<file path="config.mk">
export PLATFORM = asap7
export DESIGN_NAME = event_counter_bank
export DESIGN_NICKNAME = d
export VERILOG_FILES = /design/src/rtl/event_counter_pkg.sv /design/src/rtl/event_counter_channel.sv /design/src/rtl/event_counter_bank.sv
export SDC_FILE = /design/constraint.sdc
export NUM_CORES = 1
export LEC_CHECK = 0
export BUFFER_PORTS_ARGS = -buffer_cell BUFx2_ASAP7_75t_R
export CAP_MARGIN = 40
export CELL_PAD_IN_SITES_DETAIL_PLACEMENT = 2
export CELL_PAD_IN_SITES_GLOBAL_PLACEMENT = 2
export CORE_MARGIN = 1.2
export CORE_UTILIZATION = 30
export CORNER = TC
export DETAILED_ROUTE_END_ITERATION = 16
export PLACE_DENSITY_LB_ADDON = 0.1
export SETUP_SLACK_MARGIN = 20.0
export SLEW_MARGIN = 20
export SYNTH_ARGS = -nofsm -noshare
export SYNTH_HDL_FRONTEND = slang
export SYNTH_SLANG_ARGS = --single-unit
</file>
<file path="constraint.sdc">
# times in ps, capacitances in fF
create_clock -name clk -period 180 [get_ports clk]
set_input_delay 18 -clock clk [delete_from_list [all_inputs] [get_ports clk]]
set_output_delay 18 -clock clk [all_outputs]
set_load 10 [all_outputs]
</file>
<file path="src/rtl/event_counter_pkg.sv">
// Shared constants for the event counter bank: direction and overflow mode encodings.
package event_counter_pkg;

    localparam logic DIR_UP    = 1'b0;
    localparam logic DIR_DOWN  = 1'b1;

    localparam logic MODE_WRAP = 1'b0;
    localparam logic MODE_SAT  = 1'b1;

endpackage : event_counter_pkg

</file>
<file path="src/rtl/event_counter_channel.sv">
// Single event counter channel: up/down counting between 0 and a runtime
// terminal value, with wrap or saturate behaviour, a one-cycle terminal-count
// pulse and a sticky overflow flag.
module event_counter_channel
    import event_counter_pkg::*;
#(
    parameter int unsigned WIDTH = 2
) (
    input  logic             clk,
    input  logic             reset,
    input  logic             x,
    input  logic             down,
    input  logic             sat,
    input  logic [WIDTH-1:0] modulus,
    input  logic             clear,
    output logic [WIDTH-1:0] count,
    output logic             tc,
    output logic             ovf
);

    logic [WIDTH-1:0] r_count;
    logic             r_tc;
    logic             r_ovf;

    logic [WIDTH-1:0] w_count_nxt;
    logic             w_tc_nxt;
    logic             w_ovf_nxt;

    // Next-state: clear beats events; counts above a lowered modulus are
    // handled by >= / > compares so they never walk the full 2^WIDTH range.
    always_comb begin
        w_count_nxt = r_count;
        w_tc_nxt    = 1'b0;
        w_ovf_nxt   = r_ovf;
        if (clear) begin
            w_count_nxt = '0;
            w_ovf_nxt   = 1'b0;
        end else if (x) begin
            if (down == DIR_UP) begin
                if (r_count >= modulus) begin
                    w_tc_nxt    = 1'b1;
                    w_ovf_nxt   = 1'b1;
                    w_count_nxt = (sat == MODE_SAT) ? modulus : '0;
                end else begin
                    w_count_nxt = r_count + WIDTH'(1);
                end
            end else begin
                if (r_count == '0) begin
                    w_tc_nxt    = 1'b1;
                    w_ovf_nxt   = 1'b1;
                    w_count_nxt = (sat == MODE_SAT) ? '0 : modulus;
                end else if (r_count > modulus) begin
                    w_count_nxt = modulus;
                end else begin
                    w_count_nxt = r_count - WIDTH'(1);
                end
            end
        end
    end

    // State register with synchronous reset.
    always_ff @(posedge clk) begin
        if (reset) begin
            r_count <= '0;
            r_tc    <= 1'b0;
            r_ovf   <= 1'b0;
        end else begin
            r_count <= w_count_nxt;
            r_tc    <= w_tc_nxt;
            r_ovf   <= w_ovf_nxt;
        end
    end

    assign count = r_count;
    assign tc    = r_tc;
    assign ovf   = r_ovf;

endmodule : event_counter_channel

</file>
<file path="src/rtl/event_counter_bank.sv">
// Bank of independent event counters sharing one runtime terminal value and
// one wrap/saturate mode; channel i's count is packed at [i*WIDTH +: WIDTH].
module event_counter_bank #(
    parameter int unsigned WIDTH    = 2,
    parameter int unsigned CHANNELS = 4
) (
    input  logic                      clk,
    input  logic                      reset,
    input  logic [CHANNELS-1:0]       x,
    input  logic [CHANNELS-1:0]       down,
    input  logic                      sat,
    input  logic [WIDTH-1:0]          modulus,
    input  logic [CHANNELS-1:0]       clear,
    output logic [CHANNELS*WIDTH-1:0] count,
    output logic [CHANNELS-1:0]       tc,
    output logic [CHANNELS-1:0]       ovf
);

    // One counter instance per channel; all outputs are registered inside.
    for (genvar g = 0; g < CHANNELS; g++) begin : g_ch
        event_counter_channel #(
            .WIDTH   (WIDTH)
        ) u_ch (
            .clk     (clk),
            .reset   (reset),
            .x       (x[g]),
            .down    (down[g]),
            .sat     (sat),
            .modulus (modulus),
            .clear   (clear[g]),
            .count   (count[g*WIDTH +: WIDTH]),
            .tc      (tc[g]),
            .ovf     (ovf[g])
        );
    end

endmodule : event_counter_bank

</file>
==> results.json, run 1 <==
{
  "syn_to_final_growth_pct": 47.7,
  "startpoint_type": "flip-flop",
  "min_period_ps": 207,
  "combPwrFrac": 0.430,
  "tritoncts": "built",
  "mostFrequentLayoutCells": "BUFx6f, BUFx3, BUFx2",
  "first_pass_iters": 2,
  "post-place-ws_ps": -21.5,
  "die-area_um2": 107,
  "core_um2": 59.6,
  "gp_congestion": 0.532,
  "power_switching_uw": 100,
  "synthCells": 168,
  "wl_m2_um": 208,
  "grt_max_degree": 17,
  "cts_root_buf": "BUFx2",
  "m4_length_um": 17,
  "synth_cell_types": 22,
  "start_util": 0.317,
  "power_density_nw_per_um2": 10400,
  "crit_path_start": "g_ch[1].u_ch.count[1]",
  "setup_viol": 22,
  "vias": 1668,
  "wl_um": 507,
  "synth_nets": 185,
  "drc": 0,
  "fin_tns_setup_ps": -347,
  "hold_viol_final": 0,
  "numCtsBuffers": 3,
  "max_freq_mhz": 4820,
  "relSlewSlack": 0.840,
  "highest_layer": "M5",
  "violations": "setup timing",
  "synthFlopType": "DFFHQNx1",
  "synth_area_leaders": "DFFHQNx1, NAND2x1, AO221x1",
  "status": "finished, violations left",
  "end_kind": "flip-flop",
  "final_util": 0.468,
  "place_hpwl_um": 363,
  "async_flop_share": 0,
  "clk_pin_slew_ps": 30,
  "grt_pass1_vias": 1716,
  "ys_ff_latch": 16,
  "finClkSkew_ps": 0.397,
  "hold_path.class": "in -> reg",
  "overflow": 0,
  "io_pins": 33,
  "worstHoldStart": "clear[0]",
  "viasPerCell": 5.94,
  "rsz0062_at_grt": "true",
  "ant_nets": 0,
  "fin_crit_sh": 1.15,
  "r2r-start": "g_ch[1].u_ch.count[1]",
  "ir_drop_uv": 2080,
  "wl_per_cell_um": 1.80,
  "critPathKind": "reg -> reg",
  "swShare": 0.344,
  "synth_top_area_frac": 0.247,
  "fillCellCount": 413,
  "first_iter_violations": 28,
  "m3WireLength_um": 263,
  "final_nets": 244,
  "io_buffers": 32,
  "seq_area_frac_synth": 0.247,
  "slew_viol_final": 0,
  "critPathMaxFanout": 3,
  "p_seq_frac": 0.388,
  "yosysWarningCount": 1,
  "cp.arrival_ps": 244,
  "avgSynthCellArea_um2": 0.112,
  "cts.htree.levels": 1,
  "clock_latency_ps": 44,
  "n_antenna_cell": 0,
  "synth_area_um2": 18.9,
  "fp.dieH_um": 10.3,
  "total_power_uw": 291,
  "yosysTopAreaCell": "DFFHQNx1",
  "grt_first_pass_wirelength_um": 830,
  "rows": 28,
  "cts_buffer_depth": 2,
  "final_common_cell": "BUFx6f",
  "required_ps": 217,
  "cts.sinks": 16,
  "p_int_uw": 191,
  "finalWorstSetupSlack_ps": -27.3,
  "fp.dieW_um": 10.3,
  "worstMarginPinSlew_ps": 51.3,
  "clkPwrFrac": 0.182,
  "grtUsageTotal": 0.0591,
  "drive_gt1_frac": 0.600,
  "maxCapViolCount": 0,
  "p_leak_nw": 32.0
}
==> worst paths after layout <==
path	to	slack (ps)	cells past startpoint
hold reg to reg	g_ch[3].u_ch.ovf	70	2
setup reg to reg	g_ch[1].u_ch.count[1]	-27	6
hold / removal	g_ch[0].u_ch.count[0]	0.2	3
setup / recovery	g_ch[1].u_ch.count[1]	-27	6
==> state kept, by name (all words and copies together) (netlist names) <==
signal	cells
g_ch.u_ch.ovf	4
g_ch.u_ch.tc	4
g_ch.u_ch.count	8
==> Yosys cell counts, types with 5 or more instances <==
cell,count
DFFHQNx1,16
AND2x2,12
BUFx3,7
BUFx2,8
OR2x2,5
INVx1,22
AO221x1,8
OA211x2,10
BUFx6f,5
AO22x1,7
NAND2x1,20
OA21x2,11
AO21x1,12
==> power groups by stage <==
stage	Sequential (mW)	Combinational [mW]	Clock [mW]
6_report	0.113	0.125	0.0530
5_1_grt	0.113	0.130	0.0587
4_1_cts	0.112	0.122	0.0538
3_5_place_dp	0.118	0.101	0
3_3_place_gp	0.118	0.100	0
2_1_floorplan	0.116	0.0798	0
==> repair_timing <==
action	4_1_cts	5_1_grt
setup buffers	13	2
hold buffers	2	1
hold endpoints to repair	4	2
gates cloned	1	0
gates resized for setup	62	13
pin swaps	21	9
setup endpoints to repair	32	32
==> through the flow <==
stage	area (um2)	hold WS, ps	std cells
2_1_floorplan	19.5	32.4	168
3_3_place_gp	23.6	51.8	259
3_5_place_dp	23.6	52.5	259
4_1_cts	27.3	0.0186	278
5_1_grt	27.9	0.893	281
6_report	27.9	0.182	281
==> layer usage <==
layer,vias up,global-route usage
M3,52,0.126
M6,0,0
M1,674,-
M2,926,0.125
M4,16,0.00818
M5,0,0.0247
M7,-,0
==> cell families after synthesis <==
logic type,after synthesis,share of synthesized area
AND/OR/NAND/NOR,47,0.221
AO/OA/AOI/OAI,57,0.354
flip-flops,16,0.247
buffers and inverters,48,0.178
==> worst max-delay path, stage by stage, from the launching register on <==
cell and delay, ps:
DFFHQNx1 64, BUFx3 27, BUFx6f 18, NAND2x2 12, OA21x2 22, AO221x1 28, OA211x2 27
==> layout make-up <==
type,instances,area [um2],share of cell area
clock buffer,3,0.219,0.00784
inverter,26,1.59,0.0570
multi-input combinational,104,11.2,0.400
sequential,16,4.67,0.167
tap,56,1.63,0.0585
timing repair buffer,76,8.63,0.309
(Power assumes the default switching activity.)
==> run 2, diff against run 1 <==
--- a/config.mk
+++ b/config.mk
@@ -9,7 +9,7 @@
 export CAP_MARGIN = 40
 export CELL_PAD_IN_SITES_DETAIL_PLACEMENT = 2
 export CELL_PAD_IN_SITES_GLOBAL_PLACEMENT = 2
-export CORE_MARGIN = 1.2
+export CORE_MARGIN = 1
 export CORE_UTILIZATION = 30
 export CORNER = TC
 export DETAILED_ROUTE_END_ITERATION = 16
==> run 2 against run 1 <==
Compared with the run above:
- the flow still finishes with violations (setup timing)
- register-to-register slack better by 3 ps
- via count is 2.7% lower
- fmax is 1.3% higher
- combinational power hardly changed
- die area is 7.6% lower
- sequential share of layout area is 0.13 points lower
- power is 0.32% lower
- worst setup slack better by 2.6 ps
- worst hold slack better by 1.4 ps
- critical path type is now reg -> out
==> results.json, run 2 (synthesis gave the netlist of run 1 again) <==
{
  "startpoint_type": "flip-flop",
  "cp.arrival_ps": 187,
  "maxCapViolCount": 0,
  "post-place-ws_ps": -24.8,
  "largest_reg_flops": 8,
  "numCtsBuffers": 3,
  "mostFrequentLayoutCells": "BUFx3, BUFx6f, BUFx2",
  "critPathKind": "reg -> out",
  "grtUsageTotal": 0.0630,
  "cts_buffer_depth": 2,
  "drc": 0,
  "io_buffers": 32,
  "die-area_um2": 98.7,
  "relSlewSlack": 0.813,
  "fp.dieH_um": 9.93,
  "rsz0062_at_grt": "true",
  "status": "finished, violations left",
  "setup_viol": 23,
  "max_freq_mhz": 4890,
  "grt_first_pass_wirelength_um": 801,
  "ir_drop_uv": 1700,
  "slew_viol_final": 0,
  "hold_viol_final": 0,
  "postPlaceCellArea_um2": 23.8,
  "finalWorstSetupSlack_ps": -24.7,
  "place_hpwl_um": 371,
  "viasPerCell": 5.64,
  "n_antenna_cell": 0,
  "grt_max_degree": 17,
  "required_ps": 162,
  "fin_tns_setup_ps": -317,
  "clk_pin_slew_ps": 28,
  "final_util": 0.458,
  "p_leak_nw": 32.7,
  "end_kind": "output pin",
  "io_pins": 33,
  "wl_um": 484,
  "clock_latency_ps": 44,
  "hold_path.class": "in -> reg",
  "first_pass_iters": 3,
  "drive_gt1_frac": 0.622,
  "cts_root_buf": "BUFx2",
  "tritoncts": "built",
  "core_um2": 61.7,
  "stdcell_count": 288,
  "syn_to_final_growth_pct": 49.8,
  "start_util": 0.306,
  "cts.htree.levels": 1,
  "worstMarginPinSlew_ps": 59.9,
  "fin_crit_sh": 1.14,
  "power_density_nw_per_um2": 10200,
  "final_nets": 249,
  "overflow": 0,
  "ant_nets": 0,
  "finClkSkew_ps": 0.670,
  "final_common_cell": "BUFx3",
  "grt_pass1_vias": 1794,
  "vias": 1623,
  "min_period_ps": 205,
  "cts.sinks": 16,
  "gp_congestion": 0.524,
  "total_power_uw": 290,
  "violations": "setup timing",
  "fp.dieW_um": 9.93,
  "dpl.cell_count": 262,
  "critPathMaxFanout": 5,
  "hold_slack_ps": 1.62,
  "final_area_um2": 28.3,
  "first_iter_violations": 44,
  "wl_per_cell_um": 1.68,
  "rows": 29
}
==> run 2: cell types whose count changed in the layout (fill, tap and decap cells not counted) <==
cell      previous run  this run
NAND2x2              5         4
BUFx4f               0         2
DFFHQNx1            16        14
BUFx2               23        22
NAND2x1             15        16
AO22x2               0         2
BUFx3               25        32
BUFx6f              27        24
DFFHQNx2             0         2
AO22x1               7         5
==> run 2: final timing paths <==
check,start,endpoint,slack (ps),cells past startpoint
max,g_ch[3].u_ch.count[1],count[7],-25,4
min,clear[3],g_ch[3].u_ch.count[0],2,3
max reg2reg,g_ch[2].u_ch.count[1],g_ch[2].u_ch.count[1],-24,6
min reg2reg,g_ch[2].u_ch.ovf,g_ch[2].u_ch.ovf,70,2
==> run 2: where the power goes <==
part,internal (mW),switching [mW],total (mW)
registers,0.110,0.00306,0.113
clock network,0.0174,0.0332,0.0506
logic,0.0641,0.0616,0.126
==> run 2: what timing repair did <==
item / CTS / global route
setup buffers: 16 / 4
pin swaps: 9 / 4
setup endpoints to repair: 32 / 32
hold buffers: 3 / 0
gates resized for setup: 61 / 14
hold endpoints to repair: 3 / 0
==> run 2: layout make-up <==
class                           count  area [um2]
Inverter                           26        1.59
Sequential cell                    16        4.69
Tap cell                           58        1.69
Clock buffer                        3       0.219
Fill cell                         434        33.4
Timing Repair Buffer               81        8.97
Multi-Input combinational cell    104        11.1
==> run 2: critical path, cell delays in order, from the launching register on <==
cell and delay (ps):
DFFHQNx1 67, BUFx6f 29, INVx8 8, BUFx6f 17, BUFx12f 19
==> run 2: layer usage <==
layer / wire, um / global-route usage
M7: 0 / 0
M6: 0 / 0
M5: 18 / 0.0220
M4: 23 / 0.0128
M3: 250 / 0.139
M2: 192 / 0.129
==> run 3, diff against run 2 <==
==> constraint.sdc (replaced) <==
# times in ps, capacitances in fF
create_clock -name clk -period 180 [get_ports clk]
set_input_delay 9 -clock clk [delete_from_list [all_inputs] [get_ports clk]]
set_output_delay 9 -clock clk [all_outputs]
set_load 10 [all_outputs]
==> run 3 against run 2 <==
Compared with the run above:
- the flow still finishes with violations (setup timing)
- worst hold slack gained 2.0 ps
- sequential power is essentially flat
- register-to-register slack is essentially flat
- clock skew grew 4.2 ps
- non-clock buffer count shrank 5
- die area is the same
- wire length shrank 2.9%
- worst setup slack gained 0.89 ps
- power grew 2.2%
- sequential share of layout area grew 0.61 points
- via count shrank 0.86%
==> results.json, run 3 (synthesis gave the netlist of run 1 again) <==
{
  "startpoint_type": "flip-flop",
  "fin_crit_sh": 1.13,
  "fp.dieW_um": 9.93,
  "violations": "setup timing",
  "worstHoldStart": "clear[2]",
  "final_nets": 244,
  "cts.sinks": 16,
  "setup_viol": 21,
  "clk_pin_slew_ps": 33,
  "first_pass_iters": 3,
  "grt_max_degree": 17,
  "syn_to_final_growth_pct": 44.0,
  "max_freq_mhz": 4910,
  "vias": 1609,
  "hold_path.class": "in -> reg",
  "reg2reg_to": "g_ch[2].u_ch.ovf",
  "worstRegToRegCells": 5,
  "numCtsBuffers": 3,
  "fin_tns_setup_ps": -282,
  "overflow": 0,
  "cts_buffer_depth": 2,
  "r2r-start": "g_ch[2].u_ch.count[1]",
  "finClkSkew_ps": 4.82,
  "grt_pass1_vias": 1695,
  "io_buffers": 32,
  "n_antenna_cell": 0,
  "worstMarginPinSlew_ps": 57.3,
  "wl_per_cell_um": 1.65,
  "slowest_delay_ps": 64,
  "drc": 0,
  "final_util": 0.440,
  "min_period_ps": 204,
  "rsz0062_at_grt": "true",
  "first_iter_violations": 28,
  "io_pins": 33,
  "place_hpwl_um": 368,
  "ir_drop_uv": 2380,
  "die-area_um2": 98.7,
  "mostFrequentLayoutCells": "BUFx2, BUFx3, BUFx6f",
  "clock_latency_ps": 45,
  "final_common_cell": "BUFx2",
  "tritoncts": "built",
  "slew_viol_final": 0,
  "ant_nets": 0,
  "stdcell_count": 284,
  "cts_root_buf": "BUFx2",
  "drive_gt1_frac": 0.588,
  "finalWorstSetupSlack_ps": -23.8,
  "rrSetupSlack_ps": -24,
  "required_ps": 219,
  "wl_um": 470,
  "rows": 29,
  "largest_reg_flops": 8,
  "dpl.cell_count": 261,
  "maxCapViolCount": 0,
  "critPathKind": "reg -> reg",
  "gp_congestion": 0.531,
  "status": "finished, violations left",
  "core_um2": 61.7,
  "grtUsageTotal": 0.0597,
  "fp.dieH_um": 9.93,
  "hold_depth": 4,
  "cp.arrival_ps": 242,
  "power_density_nw_per_um2": 10900,
  "hold_viol_final": 0,
  "end_kind": "flip-flop",
  "critPathMaxFanout": 2,
  "p_leak_nw": 29.5,
  "grt_first_pass_wirelength_um": 756,
  "cp_cell_sequence": "BUFx3, AO22x2, OA211x2, AOI211x1, OA21x2",
  "relSlewSlack": 0.821,
  "viasPerCell": 5.67,
  "post-place-ws_ps": -23.9,
  "slowest_stage": "DFFHQNx1",
  "cts.htree.levels": 1,
  "start_util": 0.306,
  "min_to": "g_ch[2].u_ch.ovf"
}
[run 3: cell types whose count changed in the layout (fill, tap and decap cells not counted), sizes merged]
cell and change:
BUF -4
[run 3: final cells by class]
cell class,instances,area [um2]
fill,416,34.5
sequential,16,4.68
clock buffer,4,0.335
multi-input combinational,104,11.1
tap,58,1.69
inverter,26,1.56
timing repair buffer,76,7.87
[run 3: through the flow]
stage | total power [mW] | area (um2) | hold WS [ps]
3_3_place_gp | 0.219 | 23.7 | 42.2
3_5_place_dp | 0.220 | 23.7 | 43.4
6_report | 0.296 | 27.2 | 3.64
4_1_cts | 0.296 | 26.7 | 2.11
5_1_grt | 0.306 | 27.2 | 1.62
2_1_floorplan | 0.196 | 19.5 | 23.4
[run 3: worst max-delay path by stage]
stage | start | end | slack (ps) | depth (start not counted)
2_1_floorplan | g_ch[0].u_ch.count[0] | g_ch[0].u_ch.ovf | -17 | 6
3_3_place_gp | g_ch[1].u_ch.count[0] | g_ch[1].u_ch.ovf | -22 | 4
3_5_place_dp | g_ch[1].u_ch.count[0] | g_ch[1].u_ch.ovf | -24 | 4
4_1_cts | g_ch[1].u_ch.count[1] | g_ch[1].u_ch.count[0] | -23 | 5
5_1_grt | g_ch[2].u_ch.count[1] | g_ch[2].u_ch.ovf | -27 | 5
6_report | g_ch[2].u_ch.count[1] | g_ch[2].u_ch.ovf | -24 | 5
[run 3: report_power, final]
| group | total (mW) | internal, mW | switching, mW |
|---|---|---|---|
| logic | 0.119 | 0.0594 | 0.0597 |
| clock network | 0.0635 | 0.0273 | 0.0362 |
| registers | 0.113 | 0.110 | 0.00315 |
[run 3: metal layers]
| layer | part of all wire | vias up | routed length, um | GRT usage |
|---|---|---|---|---|
| M2 | 0.40 | 871 | 188 | 0.117 |
| M3 | 0.52 | 47 | 245 | 0.138 |
| M6 | 0 | 0 | 0 | 0 |
| M7 | 0 | - | 0 | 0 |
| M4 | 0.047 | 16 | 22 | 0.0120 |
| M5 | 0.030 | 0 | 14 | 0.0186 |
| M1 | - | 675 | - | - |
[run 3: critical path, delay by kind of cell (launching register included)]
family	cells	cell delay, ps
flops	1	64
buf+inv	1	26
compound gates	4	106
[run 3: what timing repair did]
item                                   CTS  global route
setup buffers                            7             2
resized for setup                       46            12
pin swaps                               11             3
endpoints found under the hold margin   15             0
cloned                                   1             0
setup endpoints to repair               29            29
hold buffers                             9             0
